This run uses the IHP SG13G2 PDK with a modified .lib file. The gates' delay, capacitance and power values were changed, so the results differ from those of the original IHP SG13G2. The other PDK files (.lef, .gds, wire RC) are unchanged.

<file path="config.mk">
export PLATFORM = ihp-sg13g2
export DESIGN_NAME = regfile_sequencer
export DESIGN_NICKNAME = d
export VERILOG_FILES = /design/src/rtl/regfile_sequencer.sv
export SDC_FILE = /design/constraint.sdc
export NUM_CORES = 1
export LEC_CHECK = 0
export BUFFER_PORTS_ARGS = -buffer_cell sg13g2_buf_2
export CAP_MARGIN = 0
export CORE_MARGIN = 20
export CORE_UTILIZATION = 46
export CTS_CLUSTER_DIAMETER = 30
export DETAILED_ROUTE_END_ITERATION = 8
export GPL_TIMING_DRIVEN = 0
export LIB_FILES = /design/modified/sg13g2_stdcell_typ_1p20V_25C.lib
export PLACE_DENSITY = 0.85
export SETUP_SLACK_MARGIN = 0.02
export SKIP_LAST_GASP = 1
export SLEW_MARGIN = 40
export SYNTH_ARGS = -nofsm -noshare
export SYNTH_HDL_FRONTEND = slang
export SYNTH_SLANG_ARGS = --single-unit
</file>
<file path="constraint.sdc">
create_clock -name clock -period 1 [get_ports clock]
set_clock_uncertainty 0.1 [all_clocks]
set_input_delay 0.05 -clock clock [delete_from_list [all_inputs] [get_ports clock]]
set_output_delay 0.05 -clock clock [all_outputs]
set_load 0.1 [all_outputs]
</file>
<file path="src/rtl/regfile_sequencer.sv">
// Sequencer that streams registers 1..31 of regfile32 out (dump) or in (load).
// Dumps take two cycles per beat: one for the read, one holding the registered beat.
module regfile_sequencer (
  input  logic        clock,
  input  logic        reset,
  input  logic        start_dump,
  input  logic        start_load,
  input  logic        abort,
  output logic        busy,
  output logic        done,
  output logic [4:0]  rf_read1,
  output logic [4:0]  rf_read2,
  input  logic [31:0] rf_out1,
  output logic [4:0]  rf_writeto,
  output logic [31:0] rf_writedat,
  output logic        rf_writeenable,
  input  logic [31:0] load_data,
  input  logic        load_valid,
  output logic        load_ready,
  output logic [31:0] dump_data,
  output logic [4:0]  dump_addr,
  output logic        dump_valid,
  input  logic        dump_ready
);

  typedef enum logic [2:0] {IDLE, DUMP_RD, DUMP_HOLD, LOAD, DONE} state_t;

  localparam logic [4:0] FIRST = 5'd1;
  localparam logic [4:0] LAST  = 5'd31;

  state_t     state, state_nxt;
  logic [4:0] addr, addr_nxt;
  logic       capture;

  always_ff @(posedge clock) begin
    if (!reset) begin
      state     <= IDLE;
      addr      <= FIRST;
      dump_data <= '0;
      dump_addr <= '0;
    end else begin
      state <= state_nxt;
      addr  <= addr_nxt;
      if (capture) begin
        dump_data <= rf_out1;
        dump_addr <= addr;
      end
    end
  end

  always_comb begin
    state_nxt      = state;
    addr_nxt       = addr;
    capture        = 1'b0;
    busy           = 1'b0;
    done           = 1'b0;
    rf_read1       = '0;
    rf_read2       = '0;
    rf_writeto     = '0;
    rf_writedat    = '0;
    rf_writeenable = 1'b0;
    load_ready     = 1'b0;
    dump_valid     = 1'b0;
    case (state)
      IDLE: begin
        if (start_dump) begin
          state_nxt = DUMP_RD;
          addr_nxt  = FIRST;
        end else if (start_load) begin
          state_nxt = LOAD;
          addr_nxt  = FIRST;
        end
      end
      DUMP_RD: begin
        busy      = 1'b1;
        rf_read1  = addr;
        capture   = 1'b1;
        state_nxt = DUMP_HOLD;
      end
      DUMP_HOLD: begin
        busy       = 1'b1;
        dump_valid = 1'b1;
        if (dump_ready) begin
          if (addr == LAST) begin
            state_nxt = DONE;
          end else begin
            addr_nxt  = addr + 5'd1;
            state_nxt = DUMP_RD;
          end
        end
      end
      LOAD: begin
        busy = 1'b1;
        // Reset is gated in here so the edge that samples reset low commits no write.
        load_ready     = !abort && reset;
        rf_writeto     = addr;
        rf_writedat    = load_data;
        rf_writeenable = load_valid && load_ready;
        if (load_valid && load_ready) begin
          if (addr == LAST) state_nxt = DONE;
          else              addr_nxt  = addr + 5'd1;
        end
      end
      DONE: begin
        done      = 1'b1;
        state_nxt = IDLE;
      end
      default: state_nxt = IDLE;
    endcase
    if (abort) begin
      state_nxt = IDLE;
      addr_nxt  = FIRST;
      capture   = 1'b0;
    end
  end

endmodule
</file>
<file path="ihp-sg13g2_excerpts/config.mk">
# Some lines of ihp-sg13g2/config.mk
# The design's config.mk overrides what is set with ?=.
export DONT_USE_CELLS += \
sg13g2_lgcp_1 \
sg13g2_sighold \
sg13g2_slgcp_1 \
sg13g2_dfrbp_2
export CORE_MARGIN ?= 17.5
export PLACE_DENSITY ?= 0.65
export MIN_ROUTING_LAYER    ?= Metal2
export MAX_ROUTING_LAYER    ?= Metal5
</file>
<file path="ihp-sg13g2_excerpts/tech.lef">
# Some lines of ihp-sg13g2/lef/sg13g2_tech.lef
LAYER Metal1
  TYPE ROUTING ;
  DIRECTION HORIZONTAL ;
  PITCH 0.42 ;
  WIDTH 0.16 ;
END Metal1
LAYER Metal2
  TYPE ROUTING ;
  DIRECTION VERTICAL ;
  PITCH 0.48 ;
  WIDTH 0.20 ;
END Metal2
LAYER Metal3
  TYPE ROUTING ;
  DIRECTION HORIZONTAL ;
  PITCH 0.42 ;
  WIDTH 0.20 ;
END Metal3
LAYER Metal4
  TYPE ROUTING ;
  DIRECTION VERTICAL ;
  PITCH 0.48 ;
  WIDTH 0.20 ;
END Metal4
LAYER Metal5
  TYPE ROUTING ;
  DIRECTION HORIZONTAL ;
  PITCH 0.42 ;
  WIDTH 0.20 ;
END Metal5
# Some lines of ihp-sg13g2/lef/sg13g2_stdcell.lef
SITE CoreSite
  CLASS CORE ;
  SIZE 0.48 BY 3.78 ;
END CoreSite
</file>
<file path="ihp-sg13g2_excerpts/setRC.tcl">
# Some lines of ihp-sg13g2/setRC.tcl
# Resistance in kohm and capacitance in pF, per um of wire. Final timing uses extracted values instead.
set_layer_rc -layer Metal2 -resistance 2.53519E-03 -capacitance 1.69121E-04
set_layer_rc -layer Metal3 -resistance 1.54329E-03 -capacitance 1.82832E-04
set_layer_rc -layer Metal4 -resistance 6.31424E-04 -capacitance 1.66454E-04
set_layer_rc -layer Metal5 -resistance 6.84051E-04 -capacitance 8.57431E-05
set_wire_rc -signal -resistance 2.07259E-03 -capacitance 1.73072E-04
set_wire_rc -clock -resistance 2.48603E-03 -capacitance 1.44812E-04
</file>
<file path="ihp-sg13g2_excerpts/modified/cells.lib">
/* Modified .lib (not the original IHP SG13G2 values) */
/* Excerpt of the modified library that the flow read. Cells: for some kinds of gate, the type with
   the most instances after synthesis (run 1). It also covers part of the worst setup path after
   synthesis (run 1). Some of that path's arcs have their delay table, with only the index points
   near the path's slews and loads. Where several tables fit an arc's edges, the slowest sets its
   delay; tables that set no delay on this path are left out. Further tables are examples, with
   their first few index points only. Other cells, attributes and tables are omitted. */
/* /design/modified/sg13g2_stdcell_typ_1p20V_25C.lib (modified) */
library (sg13g2_stdcell_typ_1p20V_25C) {
  delay_model : table_lookup;
  capacitive_load_unit (1,pf);
  leakage_power_unit : "1pW";
  time_unit : "1ns";
  voltage_unit : "1V";
  input_threshold_pct_fall : 50;
  input_threshold_pct_rise : 50;
  nom_voltage : 1.2;
  output_threshold_pct_fall : 50;
  output_threshold_pct_rise : 50;
  slew_lower_threshold_pct_fall : 20;
  slew_lower_threshold_pct_rise : 20;
  slew_upper_threshold_pct_fall : 80;
  slew_upper_threshold_pct_rise : 80;
  power_lut_template (POWER_7x7ds1) {
    variable_1 : input_transition_time;
    variable_2 : total_output_net_capacitance;
  }
  lu_table_template (TIMING_DELAY_7x7ds1) {
    variable_1 : input_net_transition;
    variable_2 : total_output_net_capacitance;
  }
  power_lut_template (passive_POWER_7x1ds1) {
    variable_1 : input_transition_time;
  }
  cell (sg13g2_a21oi_1) {
    area : 9.072;
    cell_leakage_power : 105.319;
    pin (Y) {
      direction : "output";
      function : "!((A1*A2)+B1)";
    }
    pin (A1) {
      direction : "input";
      capacitance : 0.00367698;
      rise_capacitance : 0.00364282;
      fall_capacitance : 0.00371114;
    }
    pin (A2) {
      direction : "input";
      capacitance : 0.00372038;
      rise_capacitance : 0.0037769;
      fall_capacitance : 0.00366386;
    }
    pin (B1) {
      direction : "input";
      capacitance : 0.00351151;
      rise_capacitance : 0.00359754;
      fall_capacitance : 0.0034255;
    }
  }
  cell (sg13g2_a221oi_1) {
    area : 14.5152;
    pin (Y) {
      direction : "output";
      function : "!((A1*A2)+(B1*B2)+C1)";
      timing () {
        related_pin : "B1";
        timing_sense : negative_unate;
        timing_type : combinational;
        when : "(A1 * !A2 * B2 * !C1)";
        cell_rise (TIMING_DELAY_7x7ds1) {
          index_1 ("0.0186, 0.0966");
          index_2 ("0.001, 0.0234");
          values ( \
            "0.0648962, 0.201438", \
            "0.0830314, 0.221646" \
          );
        }
      }
    }
    pin (A1) {
      direction : "input";
      capacitance : 0.00361919;
      rise_capacitance : 0.00358832;
      fall_capacitance : 0.00365006;
    }
    pin (A2) {
      direction : "input";
      capacitance : 0.00366301;
      rise_capacitance : 0.00372193;
      fall_capacitance : 0.00360411;
    }
    pin (B1) {
      direction : "input";
      capacitance : 0.00356793;
      rise_capacitance : 0.00355778;
      fall_capacitance : 0.00357808;
    }
    pin (B2) {
      direction : "input";
      capacitance : 0.00368512;
      rise_capacitance : 0.003764;
      fall_capacitance : 0.00360625;
    }
    pin (C1) {
      direction : "input";
      capacitance : 0.0034842;
      rise_capacitance : 0.00357871;
      fall_capacitance : 0.00338968;
    }
  }
  cell (sg13g2_and2_1) {
    area : 9.072;
    cell_leakage_power : 114.216;
    pin (X) {
      direction : "output";
      function : "(A*B)";
      timing () {
        related_pin : "A";
        timing_sense : positive_unate;
        timing_type : combinational;
        cell_rise (TIMING_DELAY_7x7ds1) {
          index_1 ("0.0186, 0.0966");
          index_2 ("0.001, 0.0234, 0.039");
          values ( \
            "0.0384525, 0.0783476, 0.103695", \
            "0.0571226, 0.0975821, 0.122886" \
          );
        }
      }
      internal_power () {
        related_pin : "B";
        rise_power (POWER_7x7ds1) {
          index_1 ("0.0186, 0.0966, 0.174");
          index_2 ("0.001, 0.0234");
          values ( \
            "0.00691326, 0.00726933", \
            "0.00669515, 0.0070139", \
            "0.00665542, 0.00692112" \
          );
        }
      }
    }
    pin (A) {
      direction : "input";
      capacitance : 0.00302565;
      rise_capacitance : 0.0030278;
      fall_capacitance : 0.00302348;
    }
    pin (B) {
      direction : "input";
      capacitance : 0.00301798;
      rise_capacitance : 0.0030815;
      fall_capacitance : 0.00295446;
    }
  }
  cell (sg13g2_buf_1) {
    area : 7.2576;
    cell_leakage_power : 144.515;
    pin (X) {
      direction : "output";
      function : "A";
    }
    pin (A) {
      direction : "input";
      capacitance : 0.00228602;
      rise_capacitance : 0.00231566;
      fall_capacitance : 0.00225639;
    }
  }
  cell (sg13g2_buf_16) {
    area : 45.36;
    pin (X) {
      direction : "output";
      function : "A";
      timing () {
        related_pin : "A";
        timing_sense : positive_unate;
        timing_type : combinational;
        cell_rise (TIMING_DELAY_7x7ds1) {
          index_1 ("0.0186, 0.0966");
          index_2 ("0.001, 0.3744");
          values ( \
            "0.0274251, 0.0636716", \
            "0.0458689, 0.0827002" \
          );
        }
      }
    }
    pin (A) {
      direction : "input";
      capacitance : 0.0172204;
      rise_capacitance : 0.0175092;
      fall_capacitance : 0.0169316;
    }
  }
  cell (sg13g2_dfrbpq_1) {
    area : 48.9888;
    cell_leakage_power : 735.143;
    pin (Q) {
      direction : "output";
      function : "IQ";
      timing () {
        related_pin : "CLK";
        timing_sense : non_unate;
        timing_type : rising_edge;
        cell_rise (TIMING_DELAY_7x7ds1) {
          index_1 ("0.0186, 0.0966, 0.174");
          index_2 ("0.001, 0.0234");
          values ( \
            "0.0937872, 0.132934", \
            "0.11633, 0.155821", \
            "0.131731, 0.17115" \
          );
        }
      }
    }
    pin (CLK) {
      direction : "input";
      capacitance : 0.00315744;
      rise_capacitance : 0.00338506;
      fall_capacitance : 0.00289187;
      internal_power () {
        rise_power (passive_POWER_7x1ds1) {
          index_1 ("0.0186, 0.0966, 0.174");
          values ( \
            "0.0115991, 0.0111935, 0.0112212" \
          );
        }
      }
    }
    pin (D) {
      direction : "input";
      capacitance : 0.00161837;
      rise_capacitance : 0.00160686;
      fall_capacitance : 0.00162988;
    }
    pin (RESET_B) {
      direction : "input";
      capacitance : 0.00579879;
      rise_capacitance : 0.00581011;
      fall_capacitance : 0.00578935;
    }
    ff (IQ,IQN) {
      clear : "RESET_B'";
      clocked_on : "CLK";
      next_state : "D";
    }
  }
  cell (sg13g2_inv_1) {
    area : 5.4432;
    cell_leakage_power : 64.8933;
    pin (Y) {
      direction : "output";
      function : "!(A)";
      timing () {
        related_pin : "A";
        timing_sense : negative_unate;
        timing_type : combinational;
        cell_rise (TIMING_DELAY_7x7ds1) {
          index_1 ("0.0186, 0.0966");
          index_2 ("0.001, 0.0234");
          values ( \
            "0.0129558, 0.053485", \
            "0.025095, 0.0802488" \
          );
        }
      }
    }
    pin (A) {
      direction : "input";
      capacitance : 0.00355564;
      rise_capacitance : 0.00361981;
      fall_capacitance : 0.00349148;
    }
  }
  cell (sg13g2_mux2_1) {
    area : 18.144;
    cell_leakage_power : 416.313;
    pin (X) {
      direction : "output";
      function : "(!S*A0)+(S*A1)";
      timing () {
        related_pin : "A0";
        timing_sense : positive_unate;
        timing_type : combinational;
        cell_rise (TIMING_DELAY_7x7ds1) {
          index_1 ("0.0186, 0.0966, 0.174");
          index_2 ("0.001, 0.0234, 0.039");
          values ( \
            "0.0598771, 0.1134, 0.147043", \
            "0.0867929, 0.140568, 0.174284", \
            "0.105109, 0.159561, 0.193385" \
          );
        }
      }
      internal_power () {
        related_pin : "S";
        rise_power (POWER_7x7ds1) {
          index_1 ("0.0186, 0.0966");
          index_2 ("0.001, 0.0234");
          values ( \
            "0.0106198, 0.0110651", \
            "0.010513, 0.0109357" \
          );
        }
      }
    }
    pin (A0) {
      direction : "input";
      capacitance : 0.00261372;
      rise_capacitance : 0.00265363;
      fall_capacitance : 0.0025738;
    }
    pin (A1) {
      direction : "input";
      capacitance : 0.00271153;
      rise_capacitance : 0.00275129;
      fall_capacitance : 0.00267178;
    }
    pin (S) {
      direction : "input";
      capacitance : 0.00474729;
      rise_capacitance : 0.00479079;
      fall_capacitance : 0.00470379;
    }
  }
  cell (sg13g2_nand3b_1) {
    area : 12.7008;
    pin (Y) {
      direction : "output";
      function : "!(!A_N*B*C)";
      timing () {
        related_pin : "C";
        timing_sense : negative_unate;
        timing_type : combinational;
        cell_fall (TIMING_DELAY_7x7ds1) {
          index_1 ("0.0186, 0.0966");
          index_2 ("0.001, 0.0234");
          values ( \
            "0.0379479, 0.123676", \
            "0.0536897, 0.142979" \
          );
        }
      }
    }
    pin (A_N) {
      direction : "input";
      capacitance : 0.00231146;
      rise_capacitance : 0.00234262;
      fall_capacitance : 0.00228029;
    }
    pin (B) {
      direction : "input";
      capacitance : 0.00309201;
      rise_capacitance : 0.00320194;
      fall_capacitance : 0.00298208;
    }
    pin (C) {
      direction : "input";
      capacitance : 0.00310943;
      rise_capacitance : 0.0032356;
      fall_capacitance : 0.00298327;
    }
  }
  cell (sg13g2_nand4_1) {
    area : 10.8864;
    cell_leakage_power : 113.549;
    pin (Y) {
      direction : "output";
      function : "!(A*B*C*D)";
    }
    pin (A) {
      direction : "input";
      capacitance : 0.00298587;
      rise_capacitance : 0.00301857;
      fall_capacitance : 0.00295316;
    }
    pin (B) {
      direction : "input";
      capacitance : 0.00313075;
      rise_capacitance : 0.00323126;
      fall_capacitance : 0.00303024;
    }
    pin (C) {
      direction : "input";
      capacitance : 0.00315023;
      rise_capacitance : 0.00326396;
      fall_capacitance : 0.00303651;
    }
    pin (D) {
      direction : "input";
      capacitance : 0.00311931;
      rise_capacitance : 0.00324612;
      fall_capacitance : 0.00299252;
    }
  }
  cell (sg13g2_nor2_1) {
    area : 7.2576;
    cell_leakage_power : 87.0697;
    pin (Y) {
      direction : "output";
      function : "!(A+B)";
    }
    pin (A) {
      direction : "input";
      capacitance : 0.0026758;
      rise_capacitance : 0.00265072;
      fall_capacitance : 0.00270088;
    }
    pin (B) {
      direction : "input";
      capacitance : 0.00256877;
      rise_capacitance : 0.00263364;
      fall_capacitance : 0.0025039;
    }
  }
  cell (sg13g2_nor3_2) {
    area : 16.3296;
    pin (Y) {
      direction : "output";
      function : "!(A+B+C)";
      timing () {
        related_pin : "B";
        timing_sense : negative_unate;
        timing_type : combinational;
        cell_rise (TIMING_DELAY_7x7ds1) {
          index_1 ("0.0186, 0.0966");
          index_2 ("0.078, 0.1296");
          values ( \
            "0.231788, 0.361011", \
            "0.24868, 0.37819" \
          );
        }
      }
    }
    pin (A) {
      direction : "input";
      capacitance : 0.00506853;
      rise_capacitance : 0.00501064;
      fall_capacitance : 0.00512641;
    }
    pin (B) {
      direction : "input";
      capacitance : 0.00506158;
      rise_capacitance : 0.00506013;
      fall_capacitance : 0.00506303;
    }
    pin (C) {
      direction : "input";
      capacitance : 0.00490323;
      rise_capacitance : 0.00505397;
      fall_capacitance : 0.00475248;
    }
  }
  cell (sg13g2_o21ai_1) {
    area : 9.072;
    cell_leakage_power : 146.902;
    pin (Y) {
      direction : "output";
      function : "!((A1+A2)*B1)";
      timing () {
        related_pin : "A1";
        timing_sense : negative_unate;
        timing_type : combinational;
        cell_rise (TIMING_DELAY_7x7ds1) {
          index_1 ("0.0186, 0.0966, 0.174");
          index_2 ("0.001, 0.0234");
          values ( \
            "0.043447, 0.145358", \
            "0.0619764, 0.166421", \
            "0.0740246, 0.184447" \
          );
        }
      }
    }
    pin (A1) {
      direction : "input";
      capacitance : 0.00343898;
      rise_capacitance : 0.00353346;
      fall_capacitance : 0.0033445;
    }
    pin (A2) {
      direction : "input";
      capacitance : 0.00340741;
      rise_capacitance : 0.00359809;
      fall_capacitance : 0.00321673;
    }
    pin (B1) {
      direction : "input";
      capacitance : 0.00327382;
      rise_capacitance : 0.00336561;
      fall_capacitance : 0.00318203;
    }
  }
  cell (sg13g2_tiehi) {
    area : 7.2576;
    cell_leakage_power : 93.4864;
    pin (L_HI) {
      direction : "output";
      function : "1";
    }
  }
}
</file>
The following results are with the modified .lib, not the original.
# Use of the excerpt's cells after synthesis (run 1)
# synth_cells_by_type
lib_cell	count	total_area_um2
and2_1	80	725.8
dfrbpq_1	45	2204.5
mux2_1	37	671.3
buf_1	14	101.6
nor2_1	11	79.8
a21oi_1	8	72.6
inv_1	8	43.5
nand4_1	4	43.5
o21ai_1	4	36.3
nor3_2	2	32.7
a221oi_1	2	29.0
buf_16	1	45.4
nand3b_1	1	12.7
tiehi	1	7.3
types not in the excerpt (13)	28	342.9
all cells	246	4448.9

# Slew, load and delay along the worst setup path after synthesis (run 1)
# No wires, ideal clock.
# synth_path_start
path_kind	flip-flop to flip-flop
launch_clk_at_ns	0.0000
# synth_arcs
lib_cell	pins	edge_in_out	input_slew_ns	fanout	load_pF	arc_delay_ns	out_arrival_ns
dfrbpq_1	CLK to Q	rise to rise	0.0000	2	0.0202	0.1218	0.1218
buf_16	A to X	rise to rise	0.0544	10	0.0294	0.0387	0.1605
nand3b_1	C to Y	rise to fall	0.0112	5	0.0153	0.0909	0.2514
nor3_2	B to Y	fall to rise	0.0952	3	0.1070	0.3212	0.5725
a21o_2	B1 to X	rise to rise	0.3912	5	0.0168	0.1278	0.7003
nand4_1	C to Y	rise to fall	0.0413	1	0.0036	0.0676	0.7679
a221oi_1	B1 to Y	fall to rise	0.0525	1	0.0016	0.0765	0.8444
# synth_path_end
t_arrival_ns	0.8444
t_required_ns	0.8225
path_slack_ns	-0.0219

The following results are with the modified .lib, not the original.
==> results of run 1 <==
==> area by class of cell <==
class	instances	area, um2
tie	50	362.9
sequential	45	2206
clock buffer	13	159.7
fill	446	2482
inverter	8	45.36
timing repair buffer	177	1787
buffer	20	257.6
multi-input combinational	171	1936
clock inverter	3	16.33
==> worst paths after layout <==
| check | end | depth (start not counted) |
|---|---|---|
| setup / recovery | rf_writedat[8] | 10 |
| hold / removal | dump_data[17] | 3 |
| setup reg to reg | dump_addr[2] | 9 |
| hold reg to reg | state[0] | 2 |
==> per-stage QoR <==
step           total power, W  cells  area (um2)
6_report             0.004235    487        6771
4_1_cts              0.004242    484        6706
2_1_floorplan        0.003117    294        4799
3_5_place_dp         0.003328    463        6305
5_1_grt              0.004367    487        6771
3_3_place_gp         0.003303    448        6196
==> state kept, by name (all words and copies together), names as in the netlist <==
name / flops
dump_addr: 5
addr: 5
dump_data: 32
state: 3
==> where the power goes <==
group	internal, W	switching (W)
sequential	0.00262	0.0000165
combinational	0.000289	0.000428
clock	0.000455	0.000425
total	0.00337	0.000870
==> layer usage <==
metal	vias to the layer above	routed length [um]	global-route usage
Metal2	1058	6407	0.2234
Metal3	60	5780	0.1426
Metal5	-	0	0
Metal4	0	340	0.0007246
Metal1	1268	-	-
==> cell usage in the layout (no fill, tap or decap), drive strengths merged <==
master	synthesis	routed
nand4	4	4
dlygate4sd3	0	8
a21oi	8	8
tiehi	1	45
nand3b	1	1
a21o	3	3
nand3	2	2
and3	1	1
mux2	37	37
inv	8	11
buf	20	202
o21ai	4	4
dfrbpq	45	45
tielo	1	5
nor2b	4	4
nand2b	4	4
nor4	4	4
nor3	5	5
and2	80	80
nor2	11	11
nand2	1	1
a221oi	2	2
==> cell families after synthesis <==
| kind of cell | count (synthesis) | share of synthesized area |
|---|---|---|
| AOI/OAI and AO/OA | 17 | 0.03997 |
| DFF | 45 | 0.4955 |
| other | 2 | 0.003263 |
| muxes | 37 | 0.1509 |
| buffers and inverters | 28 | 0.06729 |
| and+or+nand+nor | 117 | 0.2431 |
==> timing repair <==
action                                  CTS  global route
endpoints found under the setup margin   48            52
resized for setup                        30             7
pin swaps                                 0             1
hold buffers                              5             3
endpoints found under the hold margin     5             3
==> worst reg2reg max path: cells and delay by family, from the launching register on <==
kind | cells | stage delay (ns)
mux | 1 | 0.13
buf+inv | 4 | 0.21
simple gates | 4 | 0.26
flops | 1 | 0.13
==> qor.txt, run 1 <==
# clock sinks -> 45
Die width -> 138.3 um
Setup Viol. Count Final -> 0
Hold Path Origin -> rf_out1[17]
WL final -> 12530 um
Area grow syn2layout -> 52.20%
Hold_ws -> 0.01105 ns
Average size of a mapped cell -> 18.08 um2
Final HPWL DP -> 10400 um
Die Footprint -> 19140 um2
CTS tree -> built
Period minus WS final -> 0.9252 ns
Die Ht -> 138.3 um
CP required -> 0.85 ns
Library cells used by synthesis -> 27
Initial Util -> 0.4808
Pin count of the biggest net entering global routing -> 9
Flops & latches, synth -> 45
Tapcells inserted -> 0
Max Buffers Root-to-Sink -> 2
Core box area -> 9253 um2
Slew @ Worst Pin -> 0.1379 ns
RSZ-0062 raised after global routing -> false
P_leak -> 297.3 nW
DR WL/cell -> 25.72 um
Reg-to-reg startpoint -> state[0]
Buf+Inv Stages, Crit Path -> 7
Post-synth top flop -> dfrbpq_1
Final hold violation count -> 0
Vias in the first global route -> 2518
Worst setup path class -> reg -> out
Port bufs -> 154
Period utilization -> 0.9252
Pwr/cell area -> 625.5 nW/um2
Synth top area share -> 0.4955
Maximum VDD drop -> 5.605 mV
Row Count -> 25
Achievable clock frequency -> 1.081 GHz
CTS Root Cell -> buf_4
CP dominant cell by count -> buf_2
TritonCTS buffer count -> 9
Initial antenna violation count -> 0
First-pass GRT wire length -> 18740 um
Slew HR -> 0.9450
Register area share after synthesis -> 0.4955
Synthesized netlist cell count -> 246
Crit Path Max Fanout -> 8
Reg2reg setup slack -> 0.09 ns
Clock transition at the registers of the reported paths -> 0.02 ns
Crit-path cells -> buf_16 -> buf_2 -> inv_2 -> nor2_2 -> and2_1 -> buf_2 -> buf_1 -> buf_2 -> and2_1 -> buf_4
Max-fanout violation count -> 0
Post-CTS Setup Inserts -> 0
Delay-heaviest family, CP -> buffers and inverters
Max Cap Viol -> 0
CP Launch Point -> state[1]
Outcome -> complete, no violations
Clock Latency Late Sink -> 0.10 ns
Post-Route Utilization -> 0.7318
Number of vias per cell -> 4.899
Ant diodes -> 0
Hold WC Path Type -> in -> reg
Share of cells above drive strength 1 -> 0.3819
Yosys warns -> 1
Final setup margin -> 0.07481 ns
RePlAce Congestion -> 0.6355
Setup crit start kind -> flop
DRC viols -> 0
Drt pass-1 iters -> 4
Slowest CP cell -> dfrbpq_2
Pins Over Slew Limit -> 0
Vias -> 2386
Tot GR Track Use -> 0.08921
Most common cell in the netlist -> and2_1
Synth top area cells -> dfrbpq_1 50%, and2_1 16%, mux2_1 15%, buf_1 2.3%, buf_8 2.1%
Setup crit end kind -> primary output
Synth Cell Area -> 4449 um2
Final ANT Viol Nets -> 0
Starting DRT DRC Count -> 159
Synth area leader -> dfrbpq_1
Setup slack after placement -> -0.06050 ns
GRT overflow -> 0
IO Pins -> 160
H-tree depth -> 3
CP peak stage delay -> 0.12 ns
Setup TNS -> 0 ns
Nets -> 553
Most frequent cells after synthesis -> 80 x and2_1, 45 x dfrbpq_1, 37 x mux2_1, 14 x buf_1, 11 x nor2_1
CP arrival -> 0.78 ns
No activity file was read; power rests on OpenSTA's default activity.
==> run 2, diff against run 1 <==
--- a/config.mk
+++ b/config.mk
@@ -7,13 +7,16 @@
 export LEC_CHECK = 0
 export BUFFER_PORTS_ARGS = -buffer_cell sg13g2_buf_2
 export CAP_MARGIN = 0
+export CORE_ASPECT_RATIO = 1.2
 export CORE_MARGIN = 20
 export CORE_UTILIZATION = 46
 export CTS_CLUSTER_DIAMETER = 30
 export DETAILED_ROUTE_END_ITERATION = 8
 export GPL_TIMING_DRIVEN = 0
+export HOLD_SLACK_MARGIN = 0.03
 export LIB_FILES = /design/modified/sg13g2_stdcell_typ_1p20V_25C.lib
 export PLACE_DENSITY = 0.85
+export REMOVE_ABC_BUFFERS = 1
 export SETUP_SLACK_MARGIN = 0.02
 export SKIP_LAST_GASP = 1
 export SLEW_MARGIN = 40
The following results are with the modified .lib, not the original.
==> run 2 against run 1 <==
Die area increased by 0.17%. Sequential power about the same. Setup slack got worse by 0.0037 ns. Critical path type is now reg -> reg. Sequential share of layout area decreased by 1.0 points. Critical endpoint is now dump_data[11].
==> qor.txt, run 2 (same netlist as run 1, synthesis figures left out) <==
Sequential cell area -> 2206 um2 (unchanged)
Psw -> 0.0009100 W (was 0.0008696 W)
Switch share -> 0.2133 (was 0.2053)
Core box area -> 9112 um2 (was 9253 um2)
Vias in the first global route -> 2679 (was 2518)
Final ANT Viol Nets -> 0 (unchanged)
# clock sinks -> 45 (unchanged)
Vias -> 2593 (was 2386)
Slew HR -> 0.9396 (was 0.9450)
Seq pwr share -> 0.618 (was 0.623)
Crit Path Max Fanout -> 8 (unchanged)
Period utilization -> 0.9289 (was 0.9252)
Initial Util -> 0.4883 (was 0.4808)
Achievable clock frequency -> 1.077 GHz (was 1.081 GHz)
Pin count of the biggest net entering global routing -> 9 (unchanged)
CTS tree -> built (unchanged)
Clock transition at the registers of the reported paths -> 0.02 ns (about the same)
Buf+Inv Stages, Crit Path -> 4 (was 7)
DR WL/cell -> 28.00 um (was 25.72 um)
Share of cells above drive strength 1 -> 0.3579 (was 0.3819)
Outcome -> complete, no violations (unchanged)
Hold WC Path Type -> in -> reg (unchanged)
GRT overflow -> 0 (unchanged)
Die Ht -> 147.7 um (was 138.3 um)
Most frequent cells in the layout -> 153 x buf_2, 79 x and2_1, 45 x tiehi, 44 x dfrbpq_1, 40 x dlygate4sd3_1 (was 138 x buf_2, 79 x and2_1, 45 x tiehi, 44 x dfrbpq_1, 37 x mux2_1)
Die width -> 129.8 um (was 138.3 um)
CP peak stage delay -> 0.13 ns (was 0.12 ns)
Hold_ws -> 0.07215 ns (was 0.01105 ns)
Initial antenna violation count -> 0 (unchanged)
Die Footprint -> 19170 um2 (was 19140 um2)
Setup Viol. Count Final -> 0 (unchanged)
Delay-heaviest family, CP -> simple AND/OR/NAND/NOR gates (was buffers and inverters)
IO Pins -> 160 (unchanged)
Drt pass-1 iters -> 4 (unchanged)
WL final -> 14080 um (was 12530 um)
Area grow syn2layout -> 57.01% (was 52.20%)
Nets -> 573 (was 553)
CP arrival -> 0.87 ns (was 0.78 ns)
Port bufs -> 154 (unchanged)
Commonest non-fill, non-tap cell in the layout -> buf_2 (unchanged)
RePlAce Congestion -> 0.5720 (was 0.6355)
Clock Latency Late Sink -> 0.10 ns (about the same)
Max Cap Viol -> 0 (unchanged)
Ant diodes -> 0 (unchanged)
Pwr/cell area -> 610.8 nW/um2 (was 625.5 nW/um2)
Slew @ Worst Pin -> 0.1514 ns (was 0.1379 ns)
Period minus WS final -> 0.9289 ns (was 0.9252 ns)
Final hold violation count -> 0 (unchanged)
Max FFs per register -> 32 (unchanged)
Total Power -> 0.004267 W (was 0.004235 W)
Crit-path cells -> buf_2 -> nor2b_1 -> and2_2 -> nor2b_1 -> buf_1 -> buf_4 -> buf_4 -> mux2_1 -> and2_1 (was buf_16 -> buf_2 -> inv_2 -> nor2_2 -> and2_1 -> buf_2 -> buf_1 -> buf_2 -> and2_1 -> buf_4)
Tapcells inserted -> 0 (unchanged)
Max-fanout violation count -> 0 (unchanged)
Setup crit end kind -> flop (was primary output)
DRC viols -> 0 (unchanged)
Pins Over Slew Limit -> 0 (unchanged)
Tot GR Track Use -> 0.09888 (was 0.08921)
Multi-input logic area -> 1936 um2 (unchanged)
Pint -> 0.003357 W (was 0.003365 W)
Slowest CP cell -> mux2_1 (was dfrbpq_2)
CTS Root Cell -> buf_4 (unchanged)
P_leak -> 286.1 nW (was 297.3 nW)
# fillers -> 359 (was 446)
Most flop-heavy register -> dump_data (unchanged)
Final HPWL DP -> 10050 um (was 10400 um)
Worst setup path class -> reg -> reg (was reg -> out)
H-tree depth -> 3 (unchanged)
Number of vias per cell -> 5.155 (was 4.899)
Row Count -> 27 (was 25)
Max Buffers Root-to-Sink -> 2 (unchanged)
TritonCTS buffer count -> 9 (unchanged)
Combinational share of power -> 0.182 (was 0.169)
Maximum VDD drop -> 5.925 mV (was 5.605 mV)
Placed cell count -> 451 (was 463)
RSZ-0062 raised after global routing -> false (unchanged)
Final Non-Filler Cells -> 503 (was 487)
Setup crit start kind -> flop (unchanged)
Clock power frac -> 0.200 (was 0.208)
Registers with the most flip-flops -> dump_data x32, addr x5, dump_addr x5 (unchanged)
First-pass GRT wire length -> 20680 um (was 18740 um)
Starting DRT DRC Count -> 131 (was 159)
CP required -> 0.94 ns (was 0.85 ns)
[run 2: changes by cell type in the layout (fill, tap and decap cells not counted), sizes merged]
cell         previous run  this run
dlygate4sd3             8        40
buf                   202       186
[run 2: cell type report]
class / instances / share of cell area
Timing Repair Buffer: 217 / 0.3275
Clock buffer: 9 / 0.01870
Multi-Input combinational cell: 171 / 0.2771
Clock inverter: 3 / 0.002338
Tie cell: 50 / 0.05195
Sequential cell: 45 / 0.3158
Inverter: 8 / 0.006494
[run 2: stage by stage]
stage	setup TNS, ns	worst slack (ns)	utilization	instance area, um2
after CTS	0	0.02695	0.7640	6962
after floorplan	-13.41	-0.3614	-	4541
final	0	0.07107	0.7666	6985
after global placement	-25.15	-0.6893	0.6517	5939
after detailed placement	-0.4675	-0.05986	0.6701	6105
after global routing	0	0.02029	0.7666	6985
[run 2: timing repair]
| action | CTS | global route |
|---|---|---|
| setup buffers | 0 | 0 |
| setup endpoints to repair | 26 | 43 |
| gates resized for setup | 14 | 9 |
| endpoints found under the hold margin | 35 | 0 |
| hold buffers | 40 | 0 |
| cloned | 0 | 0 |
[run 2: final timing paths]
check	start	to	slack, ns	depth (start not counted)
hold / removal	dump_ready	addr[3]	0.07	5
hold reg to reg	addr[4]	addr[4]	0.12	2
setup reg to reg	state[0]	dump_data[11]	0.07	9
setup / recovery	state[0]	dump_data[11]	0.07	9
[run 2: power groups by stage]
stage                     registers [W]  clock network (W)  logic, W
final                           0.00264           0.000853  0.000776
after global routing            0.00264           0.000940  0.000812
after floorplan                 0.00279                  0  0.000285
after global placement          0.00266                  0  0.000608
after detailed placement        0.00265                  0  0.000634
after CTS                       0.00264           0.000856  0.000751
[run 2: worst reg2reg max path: stages (launching register included)]
cell and delay [ns]:
dfrbpq_1 0.11, buf_2 0.06, nor2b_1 0.08, and2_2 0.09, nor2b_1 0.06, buf_1 0.06
buf_4 0.06, buf_4 0.06, mux2_1 0.13, and2_1 0.05
[run 2: per-layer routing]
layer / wire [um] / global-route usage / up-vias
Metal5: 0 / 0 / -
Metal4: 244 / 0.002498 / 0
Metal3: 5123 / 0.1252 / 51
Metal2: 8717 / 0.2932 / 1237
Metal1: - / - / 1305
